[src/rtl/piezo_pkg.sv]
// Shared defaults for the piezo alarm sequencer.
package piezo_pkg;

  localparam int unsigned NUM_CH_DEF   = 3;
  localparam int unsigned CNT_W_DEF    = 21;
  localparam int unsigned PAT_LEN_DEF  = 8;
  localparam int unsigned TICK_CNT_DEF = 6250000;
  localparam int unsigned DEAD_DEF     = 4;
  localparam int unsigned MIN_PERIOD   = 4;

endpackage

[src/rtl/piezo_step_timer.sv]
// Cadence step timer: counts clocks per step and advances the pattern step index.
module piezo_step_timer
  import piezo_pkg::*;
#(
  parameter int unsigned PAT_LEN = PAT_LEN_DEF,
  parameter int unsigned TICK_W  = $clog2(TICK_CNT_DEF)
) (
  input  logic                       clk,
  input  logic                       rst_n,
  input  logic                       clr,
  input  logic [TICK_W-1:0]          tick_lim,
  output logic [$clog2(PAT_LEN)-1:0] step,
  output logic                       step_adv
);

  localparam int unsigned STEP_W = $clog2(PAT_LEN);

  logic [TICK_W-1:0] tick_q, tick_d;
  logic [STEP_W-1:0] step_q, step_d;

  always_comb begin
    tick_d   = tick_q;
    step_d   = step_q;
    step_adv = !clr && (tick_q == tick_lim);
    if (clr) begin
      tick_d = '0;
      step_d = '0;
    end else if (step_adv) begin
      // PAT_LEN is a power of two, so the natural wrap gives modulo PAT_LEN
      tick_d = '0;
      step_d = step_q + 1'b1;
    end else begin
      tick_d = tick_q + 1'b1;
    end
  end

  always_ff @(posedge clk or negedge rst_n) begin
    if (!rst_n) begin
      tick_q <= '0;
      step_q <= '0;
    end else begin
      tick_q <= tick_d;
      step_q <= step_d;
    end
  end

  assign step = step_q;

endmodule

[src/rtl/piezo_seq.sv]
// Multi-channel piezo alarm sequencer: priority channel select, tone generator
// and dead-time protected complementary drive.
module piezo_seq
  import piezo_pkg::*;
#(
  parameter int unsigned NUM_CH   = NUM_CH_DEF,
  parameter int unsigned CNT_W    = CNT_W_DEF,
  parameter int unsigned PAT_LEN  = PAT_LEN_DEF,
  parameter int unsigned TICK_CNT = TICK_CNT_DEF,
  parameter int unsigned DEAD     = DEAD_DEF
) (
  input  logic                      clk,
  input  logic                      rst_n,
  input  logic [NUM_CH-1:0]         ch_en,
  input  logic [NUM_CH*CNT_W-1:0]   ch_period,
  input  logic [NUM_CH*PAT_LEN-1:0] ch_pattern,
  input  logic                      mute,
  output logic                      piezo,
  output logic                      piezo_n,
  output logic [$clog2(NUM_CH)-1:0] active_ch,
  output logic                      tone_on
);

  localparam int unsigned IDX_W  = $clog2(NUM_CH);
  localparam int unsigned STEP_W = $clog2(PAT_LEN);
  localparam int unsigned TICK_W = $clog2(TICK_CNT);
  localparam int unsigned AGE_W  = $clog2(DEAD + 2);

  logic [STEP_W-1:0]  step, step_nx;
  logic               step_adv;
  logic [PAT_LEN-1:0] pat [NUM_CH];
  logic [CNT_W-1:0]   per [NUM_CH];
  logic [NUM_CH-1:0]  cand;
  logic               cand_valid;
  logic [IDX_W-1:0]   cand_idx;

  logic               sel_valid_q, sel_valid_d;
  logic [IDX_W-1:0]   sel_q, sel_d;
  logic [CNT_W-1:0]   per_q, per_d;
  logic [CNT_W-1:0]   tone_q, tone_d;
  logic               wave_q, wave_d;
  logic               sound_q, sound_d;
  logic [AGE_W-1:0]   age_q, age_d;
  logic               piezo_q, piezo_d;
  logic               piezo_n_q, piezo_n_d;
  logic               tone_on_q, tone_on_d;
  logic [IDX_W-1:0]   active_ch_q, active_ch_d;

  logic               sel_chg;
  logic               sounding;
  logic [CNT_W-1:0]   half;
  logic               wave;
  logic               drive_ok;

  piezo_step_timer #(
    .PAT_LEN (PAT_LEN),
    .TICK_W  (TICK_W)
  ) u_step_timer (
    .clk      (clk),
    .rst_n    (rst_n),
    .clr      (ch_en == '0),
    .tick_lim (TICK_W'(TICK_CNT - 1)),
    .step     (step),
    .step_adv (step_adv)
  );

  for (genvar g = 0; g < NUM_CH; g++) begin : g_unpack
    assign pat[g]  = ch_pattern[g*PAT_LEN +: PAT_LEN];
    assign per[g]  = ch_period[g*CNT_W +: CNT_W];
    assign cand[g] = ch_en[g] && pat[g][step_nx] && (per[g] >= CNT_W'(MIN_PERIOD));
  end

  // Candidates look at the step that will be current after this edge, so a
  // step advance and the resulting selection change land on the same clock.
  always_comb begin
    step_nx    = step_adv ? step + 1'b1 : step;
    cand_valid = |cand;
    cand_idx   = '0;
    for (int unsigned i = NUM_CH; i > 0; i--) begin
      if (cand[IDX_W'(i - 1)]) begin
        cand_idx = IDX_W'(i - 1);
      end
    end
  end

  always_comb begin
    sel_valid_d = cand_valid;
    sel_d       = cand_idx;
    sel_chg     = (cand_valid != sel_valid_q) || (cand_idx != sel_q);
    per_d       = per_q;
    tone_d      = tone_q;
    if (sel_chg || mute || !sel_valid_q) begin
      tone_d = '0;
      per_d  = per[cand_idx];
    end else if (tone_q >= per_q - 1'b1) begin
      tone_d = '0;
      per_d  = per[sel_q];
    end else begin
      tone_d = tone_q + 1'b1;
    end
  end

  // age counts clocks since the last wave edge (or since sound started);
  // drive is allowed once DEAD clocks have elapsed at that level.
  always_comb begin
    sounding = sel_valid_q && !mute;
    half     = per_q >> 1;
    wave     = tone_q < half;
    sound_d  = sounding;
    wave_d   = wave;
    if (!sound_q || (wave != wave_q)) begin
      age_d = '0;
    end else if (age_q >= AGE_W'(DEAD)) begin
      age_d = age_q;
    end else begin
      age_d = age_q + 1'b1;
    end
    drive_ok    = sounding && (age_d >= AGE_W'(DEAD)) && (32'(half) > DEAD);
    piezo_d     = drive_ok && wave;
    piezo_n_d   = drive_ok && !wave;
    tone_on_d   = sounding;
    active_ch_d = sel_valid_q ? sel_q : '0;
  end

  always_ff @(posedge clk or negedge rst_n) begin
    if (!rst_n) begin
      sel_valid_q <= 1'b0;
      sel_q       <= '0;
      per_q       <= '0;
      tone_q      <= '0;
      wave_q      <= 1'b0;
      sound_q     <= 1'b0;
      age_q       <= '0;
      piezo_q     <= 1'b0;
      piezo_n_q   <= 1'b0;
      tone_on_q   <= 1'b0;
      active_ch_q <= '0;
    end else begin
      sel_valid_q <= sel_valid_d;
      sel_q       <= sel_d;
      per_q       <= per_d;
      tone_q      <= tone_d;
      wave_q      <= wave_d;
      sound_q     <= sound_d;
      age_q       <= age_d;
      piezo_q     <= piezo_d;
      piezo_n_q   <= piezo_n_d;
      tone_on_q   <= tone_on_d;
      active_ch_q <= active_ch_d;
    end
  end

  assign piezo     = piezo_q;
  assign piezo_n   = piezo_n_q;
  assign tone_on   = tone_on_q;
  assign active_ch = active_ch_q;

endmodule

[config.mk]
export PLATFORM = ihp-sg13g2
export DESIGN_NAME = piezo_seq
export DESIGN_NICKNAME = d
export VERILOG_FILES = /design/src/rtl/piezo_pkg.sv /design/src/rtl/piezo_step_timer.sv /design/src/rtl/piezo_seq.sv
export SDC_FILE = /design/constraint.sdc
export NUM_CORES = 1
export LEC_CHECK = 0
export ABC_AREA = 1
export BUFFER_PORTS_ARGS = -buffer_cell sg13g2_buf_2
export CAP_MARGIN = 10
export CELL_PAD_IN_SITES_DETAIL_PLACEMENT = 1
export CELL_PAD_IN_SITES_GLOBAL_PLACEMENT = 1
export CORE_UTILIZATION = 48
export DETAILED_ROUTE_END_ITERATION = 16
export HOLD_SLACK_MARGIN = 0.08
export PLACE_DENSITY_LB_ADDON = 0.2
export SLEW_MARGIN = 25
export SYNTH_ARGS = -nofsm -noshare
export SYNTH_HDL_FRONTEND = slang
export SYNTH_HIERARCHICAL = 1
export SYNTH_SLANG_ARGS = --single-unit
export TNS_END_PERCENT = 50
[constraint.sdc]
create_clock -name clk -period 8.5 [get_ports clk]
set_input_delay 0.85 -clock clk [delete_from_list [all_inputs] [get_ports clk]]
set_output_delay 0.85 -clock clk [all_outputs]
set_load 0.02 [all_outputs]
==> results of run 1 <==
-- where the power goes --
| part | switching [uW] | internal [uW] |
|---|---|---|
| logic | 75.7 | 50.4 |
| clock network | 121 | 281 |
| registers | 20.1 | 540 |
| total | 217 | 872 |
-- cells in the mapped netlist --
cell	count	area share, %
nand2_2	33	3.4
mux2_1	1	0.17
a22oi_1	18	1.9
nand2_1	131	9.0
buf_4	1	0.14
and2_1	4	0.35
tiehi	1	0.069
nor2_2	14	1.4
nor2b_1	6	0.52
inv_1	112	5.8
buf_8	3	0.67
xnor2_1	17	2.3
xor2_1	10	1.4
a21o_1	2	0.24
or4_1	1	0.14
o21ai_1	35	3.0
nand3b_1	1	0.12
nand4_1	15	1.6
a21oi_1	44	3.8
nand2b_1	30	2.6
nor3_2	21	3.3
dfrbpq_1	80	37
buf_16	2	0.86
nor3_1	38	3.3
and3_1	3	0.36
nor2_1	110	7.6
nor2b_2	3	0.36
buf_2	6	0.52
nor4_1	14	1.4
inv_2	2	0.14
buf_1	14	0.97
a221oi_1	4	0.55
nand3_1	52	4.5
tielo	1	0.069
or2_1	2	0.17
-- layer usage --
metal	share of wire, %	vias up	GRT usage [%]	routed length [microns]
Metal4	4.2	4	0.7901	1071
Metal5	0.11	-	0	28
Metal2	54	2735	26.96	13890
Metal3	42	125	15.65	10660
Metal1	-	3056	-	-
-- worst max-delay path by stage --
| stage | start | to | slack, ns | cells after the start |
|---|---|---|---|---|
| 2_1_floorplan | ch_en[2] | tone_q[11]$_DFF_PN0_ | 5.26 | 25 |
| 3_3_place_gp | ch_en[2] | tone_q[19]$_DFF_PN0_ | 4.35 | 25 |
| 6_report | ch_en[2] | tone_q[17]$_DFF_PN0_ | 4.28 | 25 |
| 4_1_cts | ch_en[2] | tone_q[17]$_DFF_PN0_ | 4.34 | 25 |
| 5_1_grt | ch_en[2] | tone_q[15]$_DFF_PN0_ | 3.98 | 25 |
| 3_5_place_dp | ch_en[2] | tone_q[1]$_DFF_PN0_ | 4.07 | 25 |
-- kinds of logic (layout without fill, tap and decap cells) --
logic type	count (synthesis)	in the layout
AND/OR/NAND/NOR	478	478
buffers and inverters	140	269
AO/OA/AOI/OAI	103	103
flip-flops	80	80
XOR/XNOR	27	27
other	2	35
multiplexers	1	1
-- registers in the layout, summed over array words and instances (netlist names) --
name	count
piezo_n	1
piezo	1
sel_q	2
sel_valid_q	1
wave_q	1
age_q	3
tone_q	21
u_step_timer/step	3
per_q	21
u_step_timer/tick_q	23
sound_q	1
active_ch	2
-- critical path, stage by stage --
cell and delay (ns):
buf_2 0.06, nor3_1 0.09, a21o_1 0.13, nor4_1 0.13, nand4_1 0.11, nor4_1 0.13, and2_1 0.19, or2_1 0.10
nand2_1 0.06, inv_1 0.14, buf_1 0.20, a21oi_1 0.10, o21ai_1 0.06, nand3_1 0.12, nand4_1 0.10, nand2_1 0.16
xnor2_1 0.15, nor2_1 0.08, nand3_1 0.10, nor2b_1 0.27, nand2_2 0.24, buf_1 0.23, buf_1 0.22, buf_1 0.23
nor3_2 0.11
-- area by class of cell --
| class | instances | area (sq um) |
|---|---|---|
| fill | 1593 | 8816 |
| multi-input combinational | 609 | 5626 |
| sequential | 80 | 3919 |
| timing repair buffer | 138 | 1178 |
| clock buffer | 17 | 749.3 |
| inverter | 114 | 624.2 |
| tie | 35 | 254.0 |
-- metrics by stage --
step / utilization, % / instance area (sq um) / instances
2_1_floorplan: - / 10760 / 864
3_3_place_gp: 54.81 / 11600 / 976
3_5_place_dp: 54.81 / 11600 / 976
4_1_cts: 58.35 / 12350 / 993
5_1_grt: 58.35 / 12350 / 993
6_report: 58.35 / 12350 / 993
==> results.md, run 1 <==
* Status: finished, violations left
* Failing checks: fanout limit
* DRC Markers at 0
* Yosys cell types at 35
* Worst min path class: reg2reg
* Final net count at around 1,100
* IO buf count at a little under 100
* Post-synth design cell area at 10,520 sq um
* VDD IR max at 2.574 mV
* Commonest non-fill, non-tap cell in the layout: nand2_1
* Reg-to-reg endpoint: tone_q[17]$_DFF_PN0_
* Period utilisation layout at 49.61%
* YS warnings at 4
* Total Routed Length at 25.65 mm
* Clock transition at path regs at around 0.03 ns
* CTS Buffer Depth at 2
* Via count at roughly 5,900
* Final hold vios at 0
* Min-Delay Startpoint: sel_valid_q$_DFF_PN0_
* Hold-fix buffers, CTS at 0
* Rows at 38
* N_diodes at 0
* Compound-gate portion of the synthesized area at a little under a tenth
* Slew HR at between 80% and 90%
* TritonCTS Buffers at 17
* Clk_skew at 0.004119 ns
* Placer Congestion at ~0.59
* Lkg Pwr at 0.4977 uW
* Crit start category: input port
* Slew Viols, Final at 0
* Vias in the first global route at roughly 6,200
* HPWL after DPL at 21.29 mm
* Vias per cell at 5.962
* Simple-gate share of the synthesized area at between 40 and 50%
* XOR/XNOR share of the synthesized area at between 3 and 4%
* First-pass GRT wire length at approximately 40 mm
* Arrival time worst endpoint at 4.38 ns
* Crit path setup slack, layout at about 4.3 ns
* Combinational family with the most area after synthesis: simple AND/OR/NAND/NOR gates
* Drt pass-1 iters at 4
* Number of DRC markers in iteration 0 at 247
* Min-Delay Path Depth at 2
* Worst hold endpoint: active_ch[1]$_DFF_PN0_
* Place WS at a little over 4 ns
* Post-CTS resize count at 0
* Share of cells above drive strength 1 at 18.83%
* H-tree levels at 4
* I/O pin count at 98
* Number of synthesized register bits at 80
* Setup bufs post-CTS at 0
* CP max FO at 8
* Min Tclk post-route at roughly 4.2 ns
* Sum Neg Setup Slack at 0 ns
* Clock Tree Root: buf_8
* Most frequent cells in the layout: nand2_1, inv_1, nor2_1
* Clk Latency, worst-skew pair at around 0.3 ns
* Die Wd at 183.0 microns
* Initial antenna violation count at 0
* # Max-Cap Violations at 0
* WS Path Type: in2reg
* Cells after synthesis at 831
* CP Capture Type: flop
* Tap cells at 0
* Mux share of post-synthesis cell area at less than 1%
* Clock sink count at 80
* Synthesized area per cell at 12.65 sq um
* Area Overhead vs Synth at 17.44%
* Grt total ovfl at 0
* Cells on worst reg2reg path at 23
* Worst R2R Setup Slack at roughly 4.7 ns
* Max-fanout violation count at 1
* Largest net degree at the start of global routing at 17
* Starting Density at 49.68%
* RR Startpoint: u_step_timer/tick_q[1]$_DFF_PN0_
* Power Dens Cells at roughly 88 nW/um^2
* Die Span Y at 183.0 microns
* Pwr Total at ~1100 uW
* CP required at ~8.7 ns
* Register area share after synthesis at 37.27%
* Slew at the pin closest to its max-slew limit at approximately 0.33 ns
* Core area at between 20,000 and 25,000 sq um
* Hold Slack at 0.2838 ns
* RSZ-0062 raised after global routing: no
* WL/cell at about 26 microns
* CTS tree: built
* Setup Viol. Count Final at 0
* Die ar. at between 30,000 and 40,000 sq um
* FMAX at approximately 0.24 GHz
* Final antenna-violating net count at 0
* Total global-route track usage at between 10% and 20%
Note: power is estimated with default switching activity, not from simulation.
==> run 2, diff against run 1 <==
--- a/config.mk
+++ b/config.mk
@@ -5,12 +5,12 @@
 export SDC_FILE = /design/constraint.sdc
 export NUM_CORES = 1
 export LEC_CHECK = 0
-export ABC_AREA = 1
+export ABC_AREA = 0
 export BUFFER_PORTS_ARGS = -buffer_cell sg13g2_buf_2
 export CAP_MARGIN = 10
 export CELL_PAD_IN_SITES_DETAIL_PLACEMENT = 1
 export CELL_PAD_IN_SITES_GLOBAL_PLACEMENT = 1
-export CORE_UTILIZATION = 48
+export CORE_UTILIZATION = 46
 export DETAILED_ROUTE_END_ITERATION = 16
 export HOLD_SLACK_MARGIN = 0.08
 export PLACE_DENSITY_LB_ADDON = 0.2
==> constraint.sdc (replaced) <==
create_clock -name clk -period 3.9 [get_ports clk]
set_input_delay 0.39 -clock clk [delete_from_list [all_inputs] [get_ports clk]]
set_output_delay 0.39 -clock clk [all_outputs]
set_load 0.02 [all_outputs]
==> results.md, run 2 <==
* Status: finished, violations left
* Failing checks: fanout limit
* Clock Tree Root: buf_8
* Vias per cell at 6.532 (+9.6%)
* Fin area at 12,910 sq um (+4.5%)
* Yosys cell types at 36 (+2.9%)
* Dominant synthesized flop cell: dfrbpq_1
* Hold Slack at 0.2648 ns (-0.01901 ns)
* WL/cell at 29.72 microns (+15%)
* Rows at 41 (+7.9%)
* Clk_skew at 0.008400 ns (+0.004281 ns)
* Post-synth top cells: dfrbpq_1, o21ai_1, nor2_1
* Yosys top cell area share at 34.18% (-3.1 points)
* Placed Area at 12,130 sq um (+4.6%)
* Largest net degree at the start of global routing at 17 (unchanged)
* Final antenna-violating net count at 0 (unchanged)
* Final hold vios at 0 (unchanged)
* First-pass GRT wire length at 42.94 mm (+6.3%)
* Setup Viol. Count Final at 0 (unchanged)
* VDD IR max at 2.557 mV (-0.66%)
* Placer Congestion at 0.6559 (+11%)
* Top flop regs: u_step_timer/tick_q (23), per_q (21), tone_q (21)
* Tap cells at 0 (unchanged)
* HPWL after DPL at 22.34 mm (+4.9%)
* CTS tree: built
* Share of cells above drive strength 1 at 15.54% (-3.3 points)
* WS Path Type: reg2reg
* Period utilisation layout at 90.16%
* CP Buf/Inv Count at 4 (-2)
* Sw Ratio at 19.96% (+0.071 points)
* Grt total ovfl at 0 (unchanged)
* Metal3 WL post-DR at 11.14 mm (+4.5%)
* TritonCTS Buffers at 17 (unchanged)
* CP max FO at 7 (-1)
* Total global-route track usage at 10.07% (-0.44 points)
* Die Span Y at 192.9 microns (+5.4%)
* H-tree levels at 4 (unchanged)
* RR Startpoint: u_step_timer/tick_q[10]$_DFF_PN0_
* Clock transition at path regs at 0.03 ns (about the same)
* Lkg Pwr at 0.6950 uW (+40%)
* RSZ-0062 raised after global routing: no
* Slowest-stage cell, CP: nand4_1
* DRC Markers at 0 (unchanged)
* Arrival time worst endpoint at 3.70 ns (-0.68 ns)
* Die Wd at 192.9 microns (+5.4%)
* Logic gate share of total power at 12.1% (+0.5 points)
* Commonest non-fill, non-tap cell in the layout: buf_2
* Synth area leaders: dfrbpq_1, xor2_1, o21ai_1, mux2_1, a21oi_1
* Vias in the first global route at 6,226 (-0.26%)
* Most frequent cells in the layout: buf_2, dfrbpq_1, o21ai_1
* CP Capture Type: flop
* Crit start category: flop
* Max-fanout violation count at 1 (unchanged)
* YS warnings at 4 (unchanged)
* Area Overhead vs Synth at 12.60%
* Synthesized area per cell at 14.55 sq um (+15%)
* I/O pin count at 98 (unchanged)
* Slew at the pin closest to its max-slew limit at 0.4188 ns (+0.08806 ns)
* Reg-to-reg endpoint: per_q[9]$_DFFE_PN0P_
* Dominant cell type by area after synthesis: dfrbpq_1
* Slew Viols, Final at 0 (unchanged)
* Worst min path class: in2reg
* Final net count at 1,015 (-6.7%)
* FMAX at around 0.28 GHz
* Cells after synthesis at 788 (-5.2%)
* Slowest stage delay, CP at 0.38 ns (+0.11 ns)
* Reg with most FFs: u_step_timer/tick_q
* Initial antenna violation count at 0 (unchanged)
* Number of DRC markers in iteration 0 at 433 (+75%)
* Cells after DPL at 902 (-7.6%)
* Most common cell type on the critical path: buf_1
* Slew HR at 83.30% (-3.5 points)
* Post-Layout Cell Count at 920 (-7.4%)
* CTS Buffer Depth at 2 (unchanged)
* Metal4 Wirelength at 1.221 mm (+14%)
* CP cell instances: xor2_1 > nor4_1 > nand4_1 > nor2_2 > buf_1 > mux2_1 > and2_1 > o21ai_1 > a21oi_1 > o21ai_1 > and3_1 > a21oi_1 > or2_1 > a221oi_1 > buf_1 > buf_1 > buf_1 > mux2_1
* Starting Density at 47.00% (-2.7 points)
* Core area at 24,400 sq um (+15%)
* Worst hold endpoint: sound_q$_DFF_PN0_
* Post-synth design cell area at 11,470 sq um (+9.0%)
* Power Dens Cells at 185.4 nW/um^2 (+110%)
* Min Tclk post-route at 3.516 ns
* Register area share after synthesis at 34.18% (-3.1 points)
* Delay-heaviest family, CP: simple AND/OR/NAND/NOR gates
* Min-Delay Path Depth at 2 (unchanged)
* Internal power at 1915 uW (+120%)
* Min-Delay Startpoint: mute
* Clock power frac at 36.8% (-0.2 points)
* Die ar. at 37,200 sq um (+11%)
* CP required at 4.08 ns (-4.58 ns)
* Clk Latency, worst-skew pair at 0.30 ns (about the same)
* Cells on worst reg2reg path at 18 (-22%)
* Worst R2R Setup Slack at 0.38 ns (-4.35 ns)
* Largest register FFs at 23 (unchanged)
* Via count at 6,009 (+1.5%)
* Drt pass-1 iters at 4 (unchanged)
* Routed length on Metal2 at 14.98 mm (+7.9%)
* IO buf count at 97 (unchanged)
* Total Routed Length at 27.34 mm (+6.6%)
* Sum Neg Setup Slack at 0 ns (unchanged)
* Clock sink count at 80 (unchanged)
* # Max-Cap Violations at 0 (unchanged)
* Number of synthesized register bits at 80 (unchanged)
* P_sw at 477.7 uW (+120%)
* N_diodes at 0 (unchanged)
* Seq pwr share at 51.1% (-0.4 points)
* Most frequent cell after synthesis: dfrbpq_1
run 2: changes by cell type after synthesis, sizes merged, moves of 14 or more:
cell   previous run  this run
nand2           164        34
and2              4        32
mux2              1        31
o21ai            35        65
xnor2            17        31
nor2            124        82
inv             114        41
nor3             59        22
xor2             10        51
nand3            52        21
buf              26        60
nor4             14        41
a22oi            18         4
or2               2        28
run 2: metal layers:
layer / global-route usage (%) / part of all wire (%)
Metal2: 26.62 / 55
Metal3: 14.45 / 41
Metal4: 0.5634 / 4.5
Metal5: 0 / 0
run 2: kinds of logic (layout without fill, tap and decap cells):
| kind of cell | count (synthesis) | after routing | synth area share, % |
|---|---|---|---|
| multiplexers | 34 | 34 | 5.902 |
| AND/OR/NAND/NOR | 351 | 351 | 29.11 |
| AO/OA/AOI/OAI | 138 | 138 | 11.63 |
| buffers and inverters | 101 | 212 | 8.671 |
| XOR/XNOR | 82 | 82 | 10.38 |
| flip-flops | 80 | 80 | 34.18 |
| other | 2 | 23 | 0.1266 |
run 2: how the worst max path moves through the flow:
stage	cells after the start	to	slack [ns]	start
global placement	17	per_q[9]$_DFFE_PN0P_	0.33	ch_en[2]
global route	18	per_q[9]$_DFFE_PN0P_	0.06	u_step_timer/tick_q[10]$_DFF_PN0_
CTS	16	per_q[9]$_DFFE_PN0P_	0.24	u_step_timer/tick_q[10]$_DFF_PN0_
finish	18	per_q[9]$_DFFE_PN0P_	0.38	u_step_timer/tick_q[10]$_DFF_PN0_
detailed placement	17	per_q[9]$_DFFE_PN0P_	0.1	ch_en[1]
floorplan	18	per_q[8]$_DFFE_PN0P_	1.08	ch_en[2]
run 2: what timing repair did:
action | in CTS | in global routing
hold buffers | 0 | 0
setup buffers | 0 | 1
setup endpoints to repair | 0 | 17
resized for setup | 0 | 1
run 2: final cells by class:
class | instances | area (sq um)
Clock buffer | 17 | 749.3
Multi-Input combinational cell | 605 | 6543
Tie cell | 23 | 166.9
Fill cell | 1710 | 11490
Sequential cell | 80 | 3919
Inverter | 41 | 223.2
Timing Repair Buffer | 154 | 1310
run 2: per-stage QoR:
stage	util, %	power (uW)	setup slack [ns]
6_report	52.91	2394	0.3838
5_1_grt	52.91	2478	0.06211
4_1_cts	52.80	2409	0.2412
3_5_place_dp	49.73	1517	0.09975
3_3_place_gp	49.73	1503	0.3257
2_1_floorplan	-	1426	1.079
run 2: power groups by stage:
stage	logic (uW)	registers (uW)	clock network (uW)
finish	289	1220	882
global route	320	1230	928
CTS	288	1220	898
detailed placement	285	1230	0
global placement	274	1230	0
floorplan	218	1210	0
==> run 3, diff against run 2 <==
--- a/config.mk
+++ b/config.mk
@@ -8,7 +8,7 @@
 export ABC_AREA = 0
 export BUFFER_PORTS_ARGS = -buffer_cell sg13g2_buf_2
 export CAP_MARGIN = 10
-export CELL_PAD_IN_SITES_DETAIL_PLACEMENT = 1
+export CELL_PAD_IN_SITES_DETAIL_PLACEMENT = 0
 export CELL_PAD_IN_SITES_GLOBAL_PLACEMENT = 1
 export CORE_UTILIZATION = 46
 export DETAILED_ROUTE_END_ITERATION = 16
==> results.md, run 3 (synthesis gave the netlist of run 2 again) <==
* DRC Markers at 0 (unchanged)
* Crit start category: flop
* Status: finished, violations left
* Drt pass-1 iters at 4 (unchanged)
* Area Overhead vs Synth at 12.60% (unchanged)
* Slew Viols, Final at 0 (unchanged)
* Number of DRC markers in iteration 0 at 379 (-12%)
* Arrival time worst endpoint at 3.63 ns (-0.07 ns)
* RR Startpoint: u_step_timer/tick_q[10]$_DFF_PN0_
* TritonCTS Buffers at 17 (unchanged)
* Core area at 24,400 sq um (unchanged)
* H-tree levels at 4 (unchanged)
* Vias in the first global route at 5,830 (-6.4%)
* WL/cell at 27.04 microns (-9.0%)
* Worst min path class: in2reg
* Post-Layout Cell Count at 920 (unchanged)
* Slowest-stage cell, CP: nand4_1
* RSZ-0062 raised after global routing: no
* Min-Delay Path Depth at 2 (unchanged)
* CP Buf/Inv Count at 5 (+1)
* Cells after DPL at 902 (unchanged)
* CP required at 4.08 ns (about the same)
* Share of cells above drive strength 1 at 15.54% (unchanged)
* Slew at the pin closest to its max-slew limit at 0.4149 ns (-0.003838 ns)
* Metal4 Wirelength at 916 microns (-25%)
* WS Path Type: reg2reg
* Grt total ovfl at 0 (unchanged)
* N_diodes at 0 (unchanged)
* Min Tclk post-route at 3.453 ns (-0.06328 ns)
* Max-fanout violation count at 1 (unchanged)
* Clk_skew at 0.005234 ns (-0.003166 ns)
* Slew HR at 83.45% (+0.15 points)
* Most frequent cells in the layout: buf_2, dfrbpq_1, o21ai_1
* VDD IR max at 2.444 mV (-4.4%)
* Most common cell type on the critical path: buf_1
* CP max FO at 7 (unchanged)
* Failing checks: fanout limit
* Worst hold endpoint: sound_q$_DFF_PN0_
* First-pass GRT wire length at 39.05 mm (-9.1%)
* Period utilisation layout at 88.54% (-1.6 points)
* Final net count at 1,015 (unchanged)
* CTS Buffer Depth at 2 (unchanged)
* Delay-heaviest family, CP: simple AND/OR/NAND/NOR gates
* Total Routed Length at 24.88 mm (-9.0%)
* Largest register FFs at 23 (unchanged)
* Final antenna-violating net count at 0 (unchanged)
* Worst R2R Setup Slack at 0.45 ns (+0.06 ns)
* Setup Viol. Count Final at 0 (unchanged)
* Rows at 41 (unchanged)
* FMAX at 0.2896 GHz (+1.8%)
* Largest net degree at the start of global routing at 17 (unchanged)
* CTS tree: built
* CP Capture Type: flop
* Clock transition at path regs at 0.03 ns (about the same)
* Clock Tree Root: buf_8
* Final hold vios at 0 (unchanged)
* Slowest stage delay, CP at 0.36 ns (-0.02 ns)
* # Max-Cap Violations at 0 (unchanged)
* Clock sink count at 80 (unchanged)
* Clk Latency, worst-skew pair at 0.30 ns (about the same)
* CP cell instances: xor2_1 > nor4_1 > nand4_1 > nor2_2 > buf_1 > nand2_1 > xor2_1 > mux4_1 > inv_1 > a221oi_1 > and3_1 > a21oi_1 > or2_1 > a221oi_1 > buf_1 > buf_1 > buf_1 > mux2_1
* Initial antenna violation count at 0 (unchanged)
* Setup crit start: u_step_timer/tick_q[10]$_DFF_PN0_
* Via count at 5,810 (-3.3%)
* Sum Neg Setup Slack at 0 ns (unchanged)
* Power Dens Cells at 184.9 nW/um^2 (-0.24%)
* Reg with most FFs: u_step_timer/tick_q
* Min-Delay Startpoint: mute
* Commonest non-fill, non-tap cell in the layout: buf_2
* Starting Density at 47.00% (unchanged)
* Reg-to-reg endpoint: per_q[9]$_DFFE_PN0P_
* Top flop regs: u_step_timer/tick_q (23), per_q (21), tone_q (21)
* Cells on worst reg2reg path at 18 (unchanged)
* Tap cells at 0 (unchanged)
* Vias per cell at 6.315 (-3.3%)
* Die ar. at 37,200 sq um (unchanged)
* Total global-route track usage at 9.187% (-0.89 points)
* I/O pin count at 98 (unchanged)
* HPWL after DPL at 20.50 mm (-8.2%)
* Lkg Pwr at 0.7888 uW (+13%)
* Routed length on Metal2 at 13.34 mm (-11%)
* Metal3 WL post-DR at 10.62 mm (-4.7%)
* Die Wd at 192.9 microns (unchanged)
* Placer Congestion at 0.6559 (unchanged)
* IO buf count at 97 (unchanged)
* Die Span Y at 192.9 microns (unchanged)
-- run 3: per-layer routing --
metal   GRT usage (%)  vias to the layer above  part of all wire (%)
Metal1              -                     3023                     -
Metal2          23.48                     2627                    54
Metal3          14.00                      160                    43
Metal4         0.2637                        0                   3.7
Metal5              0                        -                     0
-- run 3: worst max-delay path by stage --
stage	depth (start not counted)	end	slack, ns
2_1_floorplan	18	per_q[8]$_DFFE_PN0P_	1.08
4_1_cts	16	per_q[9]$_DFFE_PN0P_	0.30
3_3_place_gp	17	per_q[9]$_DFFE_PN0P_	0.33
3_5_place_dp	17	per_q[9]$_DFFE_PN0P_	0.19
5_1_grt	18	per_q[6]$_DFFE_PN0P_	0.04
6_report	18	per_q[9]$_DFFE_PN0P_	0.45
-- run 3: layout make-up --
class	count	area [sq um]
Sequential cell	80	3919
Inverter	41	223.2
Multi-Input combinational cell	605	6543
Fill cell	1388	11490
Tie cell	23	166.9
Clock buffer	17	749.3
Timing Repair Buffer	154	1310
-- run 3: what timing repair did --
action / in CTS / in global routing
hold buffers: 0 / 0
gates resized for setup: 0 / 1
setup endpoints to repair: 0 / 17
setup buffers: 0 / 1
-- run 3: power by group --
group          internal (uW)  switching (uW)
Combinational            128             155
Clock                    613             269
Sequential              1170            48.4
-- run 3: through the flow --
step,setup slack (ns),power [uW],instance area [sq um],hold slack [ns],util [%]
6_report,0.4471,2388,12910,0.2778,52.91
5_1_grt,0.03554,2470,12910,0.2718,52.91
4_1_cts,0.2983,2400,12880,0.2627,52.80
3_5_place_dp,0.1906,1511,12130,0.2790,49.73
3_3_place_gp,0.3257,1503,12130,0.2735,49.73
2_1_floorplan,1.079,1426,11620,0.2571,-
-- run 3: worst register-to-register path: stages (launching register included) --
cell      delay, ns
dfrbpq_1       0.25
xor2_1         0.10
nor4_1         0.24
nand4_1        0.36
nor2_2         0.24
buf_1          0.20
nand2_1        0.09
xor2_1         0.25
mux4_1         0.16
inv_1          0.05
a221oi_1       0.19
and3_1         0.17
a21oi_1        0.07
or2_1          0.11
a221oi_1       0.13
buf_1          0.17
buf_1          0.20
buf_1          0.17
mux2_1         0.18
